## src/rtl/cache_dp_arbiter.sv

```systemverilog
// Round-robin arbiter sharing a dual-port direct-mapped cache between NUM_REQ readers and one writer.
// Optional response hit/miss counters are built when CACHE_ARB_STATS_EN is defined.
module cache_dp_arbiter #(
    parameter int NUM_REQ    = 4,
    parameter int IDX_BITS   = 2,
    parameter int DATA_WIDTH = 16,
    parameter int ADDR_WIDTH = 8
) (
    input  logic                          clk,
    input  logic                          reset,
    input  logic [NUM_REQ-1:0]            rd_valid_i,
    input  logic [NUM_REQ*ADDR_WIDTH-1:0] rd_addr_i,
    output logic [NUM_REQ-1:0]            rd_ready_o,
    output logic [NUM_REQ-1:0]            rsp_valid_o,
    output logic [NUM_REQ*DATA_WIDTH-1:0] rsp_data_o,
    output logic [NUM_REQ-1:0]            rsp_hit_o,
    input  logic                          wr_valid_i,
    input  logic [ADDR_WIDTH-1:0]         wr_addr_i,
    input  logic [DATA_WIDTH-1:0]         wr_data_i,
    output logic                          wr_ready_o,
    output logic [ADDR_WIDTH-1:0]         cache_addra_o,
    output logic [ADDR_WIDTH-1:0]         cache_addrb_o,
    output logic [DATA_WIDTH-1:0]         cache_wdata_o,
    output logic                          cache_cea_o,
    output logic                          cache_ceb_o,
    output logic                          cache_we_o,
    input  logic [DATA_WIDTH-1:0]         cache_rdataa_i,
    input  logic [DATA_WIDTH-1:0]         cache_rdatab_i,
    input  logic                          cache_rhita_i,
    input  logic                          cache_rhitb_i,
    output logic [31:0]                   hit_cnt_o,
    output logic [31:0]                   miss_cnt_o
);
    localparam int PTR_W = (NUM_REQ > 1) ? $clog2(NUM_REQ) : 1;

    logic [PTR_W-1:0]            rr_ptr_q, rr_ptr_d;
    logic [PTR_W-1:0]            g0_idx, g1_idx;
    logic                        g0_found, g1_found;
    logic                        grant_b, grant_a, wr_en, fwd_hit;
    logic [ADDR_WIDTH-1:0]       req_addr [NUM_REQ];
    logic [NUM_REQ-1:0]          rd_grant;
    logic [NUM_REQ-1:0]          rsp_valid_q, rsp_valid_d;
    logic [NUM_REQ*DATA_WIDTH-1:0] rsp_data_q, rsp_data_d;
    logic [NUM_REQ-1:0]          rsp_hit_q, rsp_hit_d;

    function automatic logic [PTR_W-1:0] ptr_inc(input logic [PTR_W-1:0] p);
        return (int'(p) == NUM_REQ - 1) ? '0 : p + 1'b1;
    endfunction

    genvar gi;
    generate
        for (gi = 0; gi < NUM_REQ; gi++) begin : g_req
            assign req_addr[gi] = rd_addr_i[gi*ADDR_WIDTH +: ADDR_WIDTH];
            assign rd_grant[gi] = (grant_b && (g0_idx == PTR_W'(gi))) ||
                                  (grant_a && (g1_idx == PTR_W'(gi)));
        end
    endgenerate

    // Circular search from rr_ptr: first valid goes to port B, second to port A.
    always_comb begin
        int sum;
        logic [PTR_W-1:0] cand;
        g0_found = 1'b0;
        g1_found = 1'b0;
        g0_idx   = '0;
        g1_idx   = '0;
        sum      = 0;
        cand     = '0;
        for (int k = 0; k < NUM_REQ; k++) begin
            sum = int'(rr_ptr_q) + k;
            if (sum >= NUM_REQ) sum = sum - NUM_REQ;
            cand = PTR_W'(sum);
            if (rd_valid_i[cand]) begin
                if (!g0_found) begin
                    g0_found = 1'b1;
                    g0_idx   = cand;
                end else if (!g1_found) begin
                    g1_found = 1'b1;
                    g1_idx   = cand;
                end
            end
        end
    end

    assign wr_en   = wr_valid_i && !reset;
    assign grant_b = g0_found && !reset;
    assign grant_a = g1_found && !wr_valid_i && !reset;

    // A port-B read of the address being written would see stale contents.
    assign fwd_hit = wr_en && grant_b &&
                     (req_addr[g0_idx][IDX_BITS-1:0] == wr_addr_i[IDX_BITS-1:0]) &&
                     (req_addr[g0_idx][ADDR_WIDTH-1:IDX_BITS] == wr_addr_i[ADDR_WIDTH-1:IDX_BITS]);

    assign rd_ready_o    = rd_grant;
    assign wr_ready_o    = wr_en;
    assign cache_we_o    = wr_en;
    assign cache_cea_o   = wr_en || grant_a;
    assign cache_ceb_o   = grant_b;
    assign cache_wdata_o = wr_valid_i ? wr_data_i : '0;
    assign cache_addra_o = wr_valid_i ? wr_addr_i : (g1_found ? req_addr[g1_idx] : '0);
    assign cache_addrb_o = g0_found ? req_addr[g0_idx] : '0;

    always_comb begin
        rr_ptr_d = rr_ptr_q;
        if (grant_a)      rr_ptr_d = ptr_inc(g1_idx);
        else if (grant_b) rr_ptr_d = ptr_inc(g0_idx);
    end

    always_comb begin
        rsp_valid_d = rd_grant;
        rsp_data_d  = rsp_data_q;
        rsp_hit_d   = rsp_hit_q;
        for (int r = 0; r < NUM_REQ; r++) begin
            if (grant_b && (int'(g0_idx) == r)) begin
                rsp_data_d[r*DATA_WIDTH +: DATA_WIDTH] = fwd_hit ? wr_data_i : cache_rdatab_i;
                rsp_hit_d[r] = fwd_hit || cache_rhitb_i;
            end else if (grant_a && (int'(g1_idx) == r)) begin
                rsp_data_d[r*DATA_WIDTH +: DATA_WIDTH] = cache_rdataa_i;
                rsp_hit_d[r] = cache_rhita_i;
            end
        end
    end

    always_ff @(posedge clk or posedge reset) begin
        if (reset) begin
            rr_ptr_q    <= '0;
            rsp_valid_q <= '0;
            rsp_data_q  <= '0;
            rsp_hit_q   <= '0;
        end else begin
            rr_ptr_q    <= rr_ptr_d;
            rsp_valid_q <= rsp_valid_d;
            rsp_data_q  <= rsp_data_d;
            rsp_hit_q   <= rsp_hit_d;
        end
    end

    assign rsp_valid_o = rsp_valid_q;
    assign rsp_data_o  = rsp_data_q;
    assign rsp_hit_o   = rsp_hit_q;

`ifdef CACHE_ARB_STATS_EN
    logic [31:0] hit_cnt_q, hit_cnt_d, miss_cnt_q, miss_cnt_d;

    always_comb begin
        logic [32:0] hit_sum, miss_sum;
        hit_sum  = {1'b0, hit_cnt_q};
        miss_sum = {1'b0, miss_cnt_q};
        for (int r = 0; r < NUM_REQ; r++) begin
            if (rsp_valid_q[r] && rsp_hit_q[r])  hit_sum  = hit_sum + 33'd1;
            if (rsp_valid_q[r] && !rsp_hit_q[r]) miss_sum = miss_sum + 33'd1;
        end
        hit_cnt_d  = hit_sum[32]  ? 32'hFFFF_FFFF : hit_sum[31:0];
        miss_cnt_d = miss_sum[32] ? 32'hFFFF_FFFF : miss_sum[31:0];
    end

    always_ff @(posedge clk or posedge reset) begin
        if (reset) begin
            hit_cnt_q  <= '0;
            miss_cnt_q <= '0;
        end else begin
            hit_cnt_q  <= hit_cnt_d;
            miss_cnt_q <= miss_cnt_d;
        end
    end

    assign hit_cnt_o  = hit_cnt_q;
    assign miss_cnt_o = miss_cnt_q;
`else
    assign hit_cnt_o  = '0;
    assign miss_cnt_o = '0;
`endif
endmodule

```

## config.mk

```make
export PLATFORM = ihp-sg13g2
export DESIGN_NAME = cache_dp_arbiter
export DESIGN_NICKNAME = d
export VERILOG_FILES = /design/src/rtl/cache_dp_arbiter.sv
export SDC_FILE = /design/constraint.sdc
export NUM_CORES = 1
export LEC_CHECK = 0
export BUFFER_PORTS_ARGS = -buffer_cell sg13g2_buf_1
export CAP_MARGIN = 20
export CORE_MARGIN = 30
export CORE_UTILIZATION = 47
export CTS_BUF_LIST = sg13g2_buf_4 sg13g2_buf_8 sg13g2_buf_16
export CTS_CLUSTER_DIAMETER = 30
export CTS_CLUSTER_SIZE = 8
export DETAILED_ROUTE_END_ITERATION = 10
export PLACE_DENSITY = 0.79
export SLEW_MARGIN = 5
export SYNTH_ARGS = -nofsm -noshare
export SYNTH_HDL_FRONTEND = slang
export SYNTH_SLANG_ARGS = --single-unit
```

## constraint.sdc

```tcl
create_clock -name clk -period 2.3 [get_ports clk]
set_clock_uncertainty 0.05 [all_clocks]
set_input_delay 0.115 -clock clk [delete_from_list [all_inputs] [get_ports clk]]
set_output_delay 0.115 -clock clk [all_outputs]
set_load 0.01 [all_outputs]
```

Yosys cells after proc, flatten, opt, wreduce, memory -nomap -nowiden:

Cells that the tools add are included.

* equality and inequality tests: 14
* reduce and logical (&&, ||, !) cells: 40
* bitwise gates (word level): 2
* add/subtract/negate cells: 9
* $lt $le $gt $ge: 10
* mux-type cells: 68

Operator list (count)
* 2-to-1 mux 16 bit: 10
* 2-to-1 mux 8 bit: 7
* 2-to-1 mux 2 bit: 23
* binary-select mux 8 bit (select 2 bit): 2
* logical AND 1 bit: 23
* 2-to-1 mux 1 bit: 22
* equality test 2 bit, second input constant: 8
* greater-or-equal comparator 3 bit, second input constant: 5
* < comparator 2 x 3 -> 1 bit, second input constant: 4
* nonzero test 2 bit: 5
* binary-select mux 1 bit (select 2 bit): 4
* equality test 2 x 1 -> 1 bit, second input constant: 4
* zero test 2 bit: 4
* subtractor 2 x 1 -> 2 bit, second input constant: 4
* adder 2 x 2 -> 3 bit, second input constant: 2
* equality test 6 bit: 1
* logical OR 1 bit: 6
* NOT 2 -> 3 bit: 2
* adder 2 x 1 -> 2 bit, second input constant: 2
* adder 2 x 1 -> 3 bit, second input constant: 1
* greater-or-equal comparator 2 x 3 -> 1 bit, second input constant: 1
* equality test 2 bit: 1
* zero test 1 bit: 2

* register bits: 74
* word-level logic and storage cells: 153
* output and inout bits: 176
* input port bits: 97

Logic depth before layout (Yosys ltp):

Gate-level depths: netlist of the first run.

* depth in word-level cells: 20
* mapped depth: 13
* mapped depth without buffers: 8

Least setup slack after synthesis of the first run:

OpenSTA, ideal clock, no wires.

* path type: in2reg
* from: input port reset
* to: register rsp_data_q[32] (netlist: rsp_data_o[32])
* path buffers: 2
* cell stages on the path: 8
* data arrival time: 2.130 ns
* setup time: 0.138 ns
* setup slack: -0.018 ns
* cells stage by stage: inv_1 -> nand2_2 -> or3_1 -> buf_1 -> buf_2 -> nand2b_1 -> o21ai_1 -> a221oi_1

* cells in the longest elaborated chain, start to end: 7

Ends and longest elaborated chain
* start, declared: RTL line 10 `input logic reset,`
* zero test 1 bit (no line) *
* logical AND 1 bit, on equally long branches: RTL line 85, 86
* logical AND 1 bit (2 in series): RTL line 90 `assign fwd_hit = wr_en && grant_b &&`
* logical AND 1 bit: RTL line 91 `(req_addr[g0_idx][IDX_BITS-1:0] == wr_addr_i[IDX_BITS-1:0]) &&`
* 2-to-1 mux 16 bit: RTL line 115 `rsp_data_d[r*DATA_WIDTH +: DATA_WIDTH] = fwd_hit ? wr_data_i : cache_rdatab_i;`
* 2-to-1 mux 16 bit: RTL line 114 `if (grant_b && (int'(g0_idx) == r)) begin`
* end signal, assigned: RTL line 133 `rsp_data_q <= rsp_data_d;`
* end, declared: RTL line 43 `logic [NUM_REQ*DATA_WIDTH-1:0] rsp_data_q, rsp_data_d;`

Mark *: on every way between the ends. The rest lies on a longest branch, timed or not.
A chain may end at the register's enable or synchronous reset.

Worst setup path in the final report of the first run:

* from: register rr_ptr_q[0]
* to: register rsp_data_q[54] (netlist: rsp_data_o[54])

* cells in the longest elaborated chain, start to end: 20

Ends and longest elaborated chain
* start, declared: RTL line 36 `logic [PTR_W-1:0] rr_ptr_q, rr_ptr_d;`
* start signal, assigned: RTL line 131 `rr_ptr_q <= rr_ptr_d;`
* parallel branches: the longest is 20 deep, another holds adder 2 x 1 -> 3 bit

Several ways; the timed one is not identified. The select of a mux whose other input is x is not followed.

==> metrics, run 1 <==
share of cells above drive strength 1 12.1%; die area between 40000 and 50000 um2; Critical Path End Type register; Total GRT Usage roughly 9.2%; synth cell count leaders buf_1, o21ai_1, dfrbpq_1; post-synthesis sequential area ratio 31.9%; hold crit path type in2reg; Clock Sinks 74; main combinational cell family by area after synthesis simple AND/OR/NAND/NOR gates; Cell Pwr Density 495 nW/um2; DR WL Metal3 about 17000 um; Setup TNS 0 ns; DR vias/cell between 6 and 7; top-area cell type share of the netlist area 31.9%; count leader, synth buf_1; Metal4 WL post-DR approximately 800 um; Gate Count Post-Synth 697; Leakage Power 731 nW; Worst EP arrival around 2.2 ns; RSZ-0062 raised after global routing false; crit-path max FO 7; Synth cell types 40; clock-pin slew of the registers on the worst-case setup and hold paths approximately 0.03 ns; failing checks max-fanout violations; mux cell area share after synthesis 6.16%; Area Overhead vs Synth 18.9%; synthesized area around 11000 um2; YS warnings 1; DP Wirelength 28100 um; share of total power in sequential cells 40.5%; Cell Rows slightly above 40; Max H-tree Level 4; number of global-route vias before repair 6227; count of final hold-check violations 0; I/O Buffers 208; TritonCTS Buffers 17; initial antenna violation count 0; RePlAce Congestion between 0.6 and 0.7; CTS tree built; Max-Cap Viols 0; worst-case clock buffer depth 2; max-fanout violation count 1; simple-gate share of the synthesized area 28.0%; GRT overflow 0; Net Sw Power between 0.0015 and 0.002 W; wire per inst about 34 um; worst setup margin ~0.16 ns; final wirelength 33300 um; Final setup viols 0; WL Metal2 15600 um; Die X 216 um; Core ar. 24000 um2; period utilization approximately 93%; Post-Layout Cell Count 987; Compound-Gate Fraction of Synth Area 16.6%; placed insts 960; nets 1080; Clk Latency, worst-skew pair about 0.3 ns; Setup Slack @ Placement 0.0964 ns; Worst IR Drop VDD 13100 uV; IO Pins 273; Clk pwr share approximately 22%; Internal Dissipation 0.00469 W; top cells by area, synth dfrbpq_1, nor4_2, a221oi_1; CP required around 2.4 ns; sw frac between 20% and 30%; via total after detailed routing 5968; Startpoint Class register; Min Clock Period, post-route 2.14 ns; status finished with violations; placed instance area 12700 um2; largest net degree at the start of global routing 17; flops & latches, synth 74; Initial DRC Count 386; Post-Layout Inst Area approximately 14000 um2; Fmax 0.467 GHz; DRC 0; TAP cells 0; first-pass GRT wire length ~47000 um; xor/xnor share of the synthesized area 1.15%; leading area contributor after synthesis dfrbpq_1; dominant synthesized flop cell dfrbpq_1; Root Buffer buf_8; diode count 0; kind of critical path reg2reg; worst slew pin tran approximately 0.29 ns; ANT nets after route 0; DRT Pass-1 Iters 4; Mean Syn Cell Area 16.3 um2; Logic pwr share 37.2%; Initial Util between 40 and 50%; Slew Limit Headroom 88.6%; Max Slew Vio Count 0; die height between 200 and 250 um
==> critical path, cell delays in order, from the launching register on <==
cell	delay, ns
dfrbpq_1	0.23
nand2b_1	0.14
and2_1	0.10
a21oi_2	0.08
buf_1	0.19
buf_1	0.12
mux4_1	0.15
xor2_1	0.13
or4_1	0.33
buf_4	0.15
buf_4	0.11
nor4_2	0.12
a221oi_1	0.08
==> power by group through the flow <==
stage               logic (W)  clock network (W)  registers (W)
floorplan             0.00161                  0        0.00280
global placement      0.00242                  0        0.00272
detailed placement    0.00247                  0        0.00272
CTS                   0.00248            0.00151        0.00271
global route          0.00272            0.00156        0.00275
finish                0.00249            0.00149        0.00271
==> layout make-up <==
cell class                      count  area, um2
Fill cell                        1339      10500
Multi-Input combinational cell    467       5900
Sequential cell                    74       3630
Timing Repair Buffer              346       2670
Clock buffer                       17        749
Tie cell                           64        464
Inverter                           13       72.6
Clock inverter                      6       32.7
==> per-layer routing <==
layer | GRT usage [%] | part of all wire (%) | up-vias
Metal4 | 0.144 | 2.4 | 2
Metal2 | 20.5 | 47 | 2761
Metal5 | 0 | 0.0090 | -
Metal1 | - | - | 3079
Metal3 | 16.6 | 51 | 126
==> placed cells by master, fill, tap and decap left out, types with 12 or more instances in the layout <==
master / count
buf_1: 314
nand2b_1: 67
dfrbpq_1: 74
o21ai_1: 76
a221oi_1: 64
nand2_1: 12
tielo: 64
nor2_1: 72
and2_1: 19
buf_2: 20
mux4_1: 16
inv_1: 18
buf_16: 16
nor4_2: 63
==> per-stage QoR <==
| step | util [%] | power, W | hold WS, ns |
|---|---|---|---|
| CTS | 56.1 | 0.00670 | 0.00359 |
| global route | 56.2 | 0.00703 | 0.0192 |
| global placement | 52.8 | 0.00513 | 0.304 |
| detailed placement | 52.8 | 0.00518 | 0.306 |
| finish | 56.2 | 0.00668 | 0.0309 |
| floorplan | - | 0.00441 | 0.196 |
==> what timing repair did <==
item | CTS | global route
setup buffers | 0 | 3
endpoints found under the setup margin | 0 | 31
hold buffers | 1 | 0
hold endpoints to repair | 2 | 0
resized for setup | 0 | 4
==> cell families after synthesis <==
family                 count (synthesis)
AO/OA/AOI/OAI                        165
multiplexers                          21
flip-flops                            74
other                                  1
AND/OR/NAND/NOR                      272
buffers and inverters                155
XOR/XNOR                               9
==> path summary, 6_finish.rpt <==
path                                     from        endpoint  slack [ns]  depth (start not counted)
max in group asynchronous               reset  rsp_data_o[32]        1.03                          7
hold reg to reg                   rr_ptr_q[1]     rr_ptr_q[1]        0.33                          2
setup reg to reg                  rr_ptr_q[0]  rsp_data_o[54]        0.16                         12
min in group asynchronous               reset  rsp_data_o[39]        0.13                          2
hold / removal             cache_rdatab_i[12]  rsp_data_o[12]        0.03                          3
setup / recovery                  rr_ptr_q[0]  rsp_data_o[54]        0.16                         12
==> state kept, by name (all words and copies together), names as in the netlist <==
register,cells
rr_ptr_q,2
rsp_hit_o,4
rsp_valid_o,4
rsp_data_o,64
Note: power is estimated with default switching activity, not from simulation.
==> run 2, diff against run 1 <==
--- a/config.mk
+++ b/config.mk
@@ -5,15 +5,15 @@
 export SDC_FILE = /design/constraint.sdc
 export NUM_CORES = 1
 export LEC_CHECK = 0
-export BUFFER_PORTS_ARGS = -buffer_cell sg13g2_buf_1
 export CAP_MARGIN = 20
 export CORE_MARGIN = 30
-export CORE_UTILIZATION = 47
+export CORE_UTILIZATION = 55
 export CTS_BUF_LIST = sg13g2_buf_4 sg13g2_buf_8 sg13g2_buf_16
 export CTS_CLUSTER_DIAMETER = 30
 export CTS_CLUSTER_SIZE = 8
 export DETAILED_ROUTE_END_ITERATION = 10
-export PLACE_DENSITY = 0.79
+export DONT_BUFFER_PORTS = 1
+export PLACE_DENSITY = 0.75
 export SLEW_MARGIN = 5
 export SYNTH_ARGS = -nofsm -noshare
 export SYNTH_HDL_FRONTEND = slang
==> constraint.sdc (replaced) <==
create_clock -name clk -period 2.3 [get_ports clk]
set_clock_uncertainty 0.05 [all_clocks]
set_input_delay 0.115 -clock clk [delete_from_list [all_inputs] [get_ports clk]]
set_output_delay 0.115 -clock clk [all_outputs]
set_load 0.02 [all_outputs]
==> run 2 against run 1 <==
Against the previous run:
- the run still ends with max-fanout violations unresolved
- maximum frequency shrank 0.97%
- utilization grew 7.5 points
- register-to-register slack lost 0.02 ns
- sequential power grew 18%
- global-route usage grew 1.0 points
- sequential share of layout area grew 1.5 points
- critical path type unchanged
- highest routed layer unchanged
==> metrics, run 2 (same netlist as run 1, synthesis figures left out) <==
Post-Layout Inst Area 12800 um2 (-5.3%); first-pass GRT wire length 47100 um (about the same); I/O Buffers 0 (-100%); Cell Rows 37 (-9.8%); Min Clock Period, post-route 2.16 ns (+0.0211 ns); share of cells above drive strength 1 15.1% (+3.1 points); Final setup viols 0 (unchanged); Initial Util 56.6% (+9.3 points); TAP cells 0 (unchanged); GRT overflow 0 (unchanged); diode count 0 (unchanged); DP Wirelength 26400 um (-6.2%); Leakage Power 555 nW (-24%); WP buf/inv 3 (-1); Crit-path slowest cell a21oi_2; TritonCTS Buffers 17 (unchanged); Max H-tree Level 4 (unchanged); area of the multi-input gates 5910 um2 (+0.18%); Slew Limit Headroom 82.3% (-6.2 points); crit-path max FO 8 (+1); RePlAce Congestion 0.671 (+6.5%); Total GRT Usage 10.2% (+1.0 points); worst slew pin tran 0.443 ns (+0.157 ns); Setup TNS 0 ns (unchanged); Startpoint Class register; total chip power 0.00670 W (+0.24%); DRC 0 (unchanged); IO Pins 273 (unchanged); Max-Cap Viols 0 (unchanged); initial antenna violation count 0 (unchanged); clock-pin slew of the registers on the worst-case setup and hold paths 0.03 ns (about the same); kind of critical path reg2reg; Fillers 955 (-29%); via total after detailed routing 5791 (-3.0%); commonest non-fill, non-tap cell in the layout buf_1; Reg area 3630 um2 (about the same); post-route core utilization 63.8% (+7.5 points); period utilization 94.0% (+0.92 points); cells along the critical path nand2b_1 > and2_1 > a21oi_2 > buf_2 > mux4_1 > xnor2_1 > and4_1 > nand2_2 > buf_4 > buf_1 > a221oi_1; die height 204 um (-5.5%); Root Buffer buf_8; Worst EP arrival 2.25 ns (about the same); Clk Latency, worst-skew pair 0.29 ns (about the same); CP top delay family simple AND/OR/NAND/NOR gates; reg2reg end rsp_data_o[20]; Worst IR Drop VDD 7560 uV (-42%); Initial DRC Count 416 (+7.8%); Die X 204 um (-5.5%); RSZ-0062 raised after global routing false; max FFs per register 64 (unchanged); Worst setup startpoint rr_ptr_q[0]; setup slack, reg-to-reg 0.14 ns (-0.02 ns); status finished with violations; number of global-route vias before repair 5685 (-8.7%); wire per inst 40.5 um (+20%); CP required 2.39 ns (about the same); ANT nets after route 0 (unchanged); die area 41500 um2 (-11%); hold path cells 3 (unchanged); r2r worst-path depth 11 (-1); DR vias/cell 7.07 (+17%); Clock Sinks 74 (unchanged); Max Slew Vio Count 0 (unchanged); Worst path max stage delay 0.23 ns (-0.10 ns); most frequent cells in the layout buf_1, o21ai_1, dfrbpq_1; nets 912 (-16%); worst-case clock buffer depth 2 (unchanged); CTS tree built; worst hold start cache_rdataa_i[15]; Area Overhead vs Synth 12.6%; hold crit path type in2reg; Core ar. 20100 um2 (-16%); count of final hold-check violations 0 (unchanged); Critical Path End Type register; max-fanout violation count 1 (unchanged); placed instance area 11100 um2 (-12%); Fmax 0.463 GHz (-0.97%); hold path endpoint rsp_data_o[63]; largest net degree at the start of global routing 29 (+12); reg2reg start rr_ptr_q[0]; DRT Pass-1 Iters 5 (+1); Cell Pwr Density 523 nW/um2 (+5.8%); failing checks max-fanout violations; final wirelength 33100 um (-0.41%)
run 2: cell types whose count changed in the layout (fill, tap and decap cells not counted):
cell / change
a21oi_1: -2
dfrbpq_2: +1
buf_8: -3
a21oi_2: +2
buf_2: -8
buf_4: +13
dfrbpq_1: -1
dlygate4sd3_1: +51
buf_1: -221
run 2: metal layers:
metal / track usage [%] / part of all wire (%) / vias up / routed length [um]
Metal1: - / - / 2744 / -
Metal2: 24.3 / 49 / 2791 / 16100
Metal3: 17.0 / 47 / 254 / 15600
Metal4: 0.325 / 4.1 / 2 / 1370
Metal5: 0 / 0.057 / - / 19
run 2: per-stage QoR:
stage	hold WS, ns	setup slack [ns]	instances
global placement	0.203	0.184	742
detailed placement	0.206	0.0982	742
floorplan	0.196	0.510	760
CTS	0.00581	0.0890	817
finish	0.0239	0.138	819
global route	0.0145	0.0341	819
run 2: final cells by class:
class / count / share of cell area [%]
inverters: 13 / 0.567
clock inverters: 6 / 0.255
multi-input cells: 467 / 46.2
tie cells: 64 / 3.63
clock buffers: 17 / 5.85
flip-flops and latches: 74 / 28.3
repair buffers: 178 / 15.2
run 2: worst max path at each step:
stage	endpoint	slack, ns	cells past startpoint
global route	rd_ready_o[1]	0.03	10
detailed placement	rsp_data_o[2]	0.1	11
CTS	rsp_hit_o[1]	0.09	10
floorplan	rsp_data_o[15]	0.51	11
finish	rsp_data_o[20]	0.14	11
global placement	rsp_data_o[1]	0.18	12
run 2: report_power, final:
part | internal [W] | switching (W)
Sequential | 0.00253 | 0.000673
Clock | 0.00105 | 0.000442
Combinational | 0.000948 | 0.00106
run 2: what timing repair did:
action,in CTS,in global routing
hold buffers,52,0
resized for setup,0,5
setup endpoints to repair,0,24
endpoints found under the hold margin,68,0
setup buffers,0,2
run 2: worst reg2reg max path, stage by stage, from the launching register on:
cell,delay [ns]
dfrbpq_2,0.22
nand2b_1,0.12
and2_1,0.10
a21oi_2,0.23
buf_2,0.20
mux4_1,0.17
xnor2_1,0.11
and4_1,0.22
nand2_2,0.12
buf_4,0.13
buf_1,0.15
a221oi_1,0.19
==> run 3, diff against run 2 <==
--- a/config.mk
+++ b/config.mk
@@ -13,7 +13,7 @@
 export CTS_CLUSTER_SIZE = 8
 export DETAILED_ROUTE_END_ITERATION = 10
 export DONT_BUFFER_PORTS = 1
-export PLACE_DENSITY = 0.75
+export PLACE_DENSITY = 0.74
 export SLEW_MARGIN = 5
 export SYNTH_ARGS = -nofsm -noshare
 export SYNTH_HDL_FRONTEND = slang
==> run 3 against run 2 <==
Against the previous run:
- the run still ends with max-fanout violations unresolved
- maximum frequency shrank 2.0%
- worst hold slack lost 0.0026 ns
- non-clock buffer count grew 6
- utilization grew 0.12 points
- critical endpoint is now cache_addra_o[3]
- clock power is essentially flat
- via count grew 1.7%
==> metrics, run 3 (same netlist as run 1, synthesis figures left out) <==
Core ar. 20100 um2 (unchanged); hold crit path type in2reg; die height 204 um (unchanged); worst-case clock buffer depth 2 (unchanged); RSZ-0062 raised after global routing true; period utilization 95.9% (+1.9 points); Crit-path slowest cell mux4_1; DRC 0 (unchanged); Fmax 0.454 GHz (-2.0%); TritonCTS Buffers 17 (unchanged); DP Wirelength 26700 um (+1.1%); commonest non-fill, non-tap cell in the layout buf_1; Die X 204 um (unchanged); Area Overhead vs Synth 12.8%; Initial DRC Count 657 (+58%); GRT overflow 0 (unchanged); Fillers 959 (+0.42%); failing checks max-fanout violations; placed insts 742 (unchanged); DRT Pass-1 Iters 5 (unchanged); DR WL Metal3 15600 um (-0.29%); Root Buffer buf_8; via total after detailed routing 5888 (+1.7%); DR vias/cell 7.14 (+0.94%); Leakage Power 550 nW (-0.78%); nets 918 (+0.66%); Critical Path End Type output pin; largest net degree at the start of global routing 29 (unchanged); kind of critical path reg2out; Min Clock Period, post-route 2.21 ns (+0.0433 ns); first-pass GRT wire length 47200 um (+0.31%); status finished with violations; diode count 0 (unchanged); busiest grt layer Metal2; setup slack, reg-to-reg 0.12 ns (-0.02 ns); Post-Layout Inst Area 12800 um2 (+0.18%); CTS tree built; Clock Sinks 74 (unchanged); I/O Buffers 0 (unchanged); Post-Layout Cell Count 825 (+0.73%); Max H-tree Level 4 (unchanged); Metal3 usage 16.7% (-0.32 points); total chip power 0.00674 W (+0.57%); worst slew pin tran 0.417 ns (-0.0262 ns); Slew Limit Headroom 83.4% (+1.0 points); Worst IR Drop VDD 11400 uV (+51%); Startpoint Class register; Cell Pwr Density 525 nW/um2 (+0.38%); RePlAce Congestion 0.672 (+0.19%); Max-Cap Viols 0 (unchanged); count of final hold-check violations 0 (unchanged); Final setup viols 0 (unchanged); final wirelength 33700 um (+1.8%); number of global-route vias before repair 5736 (+0.90%); IO Pins 273 (unchanged); Worst EP arrival 2.04 ns (-0.21 ns); die area 41500 um2 (unchanged); share of cells above drive strength 1 14.5% (-0.59 points); Total GRT Usage 10.3% (+0.097 points); Metal2 Use GR 24.9% (+0.59 points); Worst path max stage delay 0.29 ns (+0.06 ns); WL Metal2 16200 um (+0.71%); most frequent cells in the layout buf_1, o21ai_1, dfrbpq_1; ANT nets after route 0 (unchanged); Initial Util 56.6% (unchanged); CP required 2.13 ns (-0.26 ns); wire per inst 40.9 um (+1.1%); max-fanout violation count 1 (unchanged); Setup TNS 0 ns (unchanged); Metal4 WL post-DR 1830 um (+33%); clock-pin slew of the registers on the worst-case setup and hold paths 0.03 ns (about the same); Clk Latency, worst-skew pair 0.29 ns (about the same); placed instance area 11100 um2 (-0.44%); initial antenna violation count 0 (unchanged); TAP cells 0 (unchanged); Metal4 Track Usage GR 0.587% (+0.26 points); Max Slew Vio Count 0 (unchanged); Cell Rows 37 (unchanged); max FFs per register 64 (unchanged); cells along the critical path buf_1 > nand3b_1 > a21o_1 > a21oi_1 > a21o_1 > buf_1 > mux4_1 > a22oi_1 > inv_1; crit-path max FO 8 (unchanged)
==> run 3: final timing paths <==
path / start / end / depth (start not counted)
max: rr_ptr_q[1] / cache_addra_o[3] / 9
max in group asynchronous: reset / rsp_valid_o[1] / 5
max reg2reg: rr_ptr_q[0] / rsp_hit_o[2] / 11
min: cache_rdataa_i[5] / rsp_data_o[53] / 3
min reg2reg: rr_ptr_q[0] / rr_ptr_q[0] / 2
min in group asynchronous: reset / rsp_hit_o[0] / 2
==> run 3: area by class of cell <==
class / instances / area [um2] / area share (%)
Timing Repair Buffer: 184 / 1980 / 15.4
Inverter: 13 / 72.6 / 0.566
Clock buffer: 17 / 749 / 5.84
Clock inverter: 6 / 32.7 / 0.255
Multi-Input combinational cell: 467 / 5910 / 46.0
Sequential cell: 74 / 3630 / 28.3
Tie cell: 64 / 464 / 3.62
==> run 3: routing by layer <==
| metal | share of wire (%) | vias up |
|---|---|---|
| Metal5 | 0.29 | - |
| Metal4 | 5.4 | 10 |
| Metal3 | 46 | 307 |
| Metal2 | 48 | 2819 |
| Metal1 | - | 2752 |
==> run 3: timing repair <==
| action | 4_1_cts | 5_1_grt |
|---|---|---|
| setup endpoints to repair | 0 | 18 |
| hold buffers | 52 | 1 |
| hold endpoints to repair | 72 | 1 |
| gates resized for setup | 0 | 3 |
| setup buffers | 0 | 7 |
==> run 3: metrics by stage <==
step,hold WS [ns],worst slack (ns),util [%]
after floorplan,0.196,0.510,-
after global placement,0.204,0.183,55.2
after detailed placement,0.209,0.0817,55.2
after CTS,0.00854,0.0424,63.4
after global routing,0.0253,-0.0237,63.9
final,0.0213,0.0950,63.9
==> run 3: power by group <==
part / internal (W) / switching [W] / total (W)
Combinational: 0.000961 / 0.00108 / 0.00204
Clock: 0.00105 / 0.000451 / 0.00150
Sequential: 0.00253 / 0.000670 / 0.00320
==> run 3: worst max-delay path, delay by kind of cell, from the launching register on <==
family | cells | cell delay (ns)
AO/OA/AOI/OAI | 4 | 0.51
buffers and inverters | 3 | 0.58
flip-flops | 1 | 0.24
multiplexers | 1 | 0.29
AND/OR/NAND/NOR | 1 | 0.12
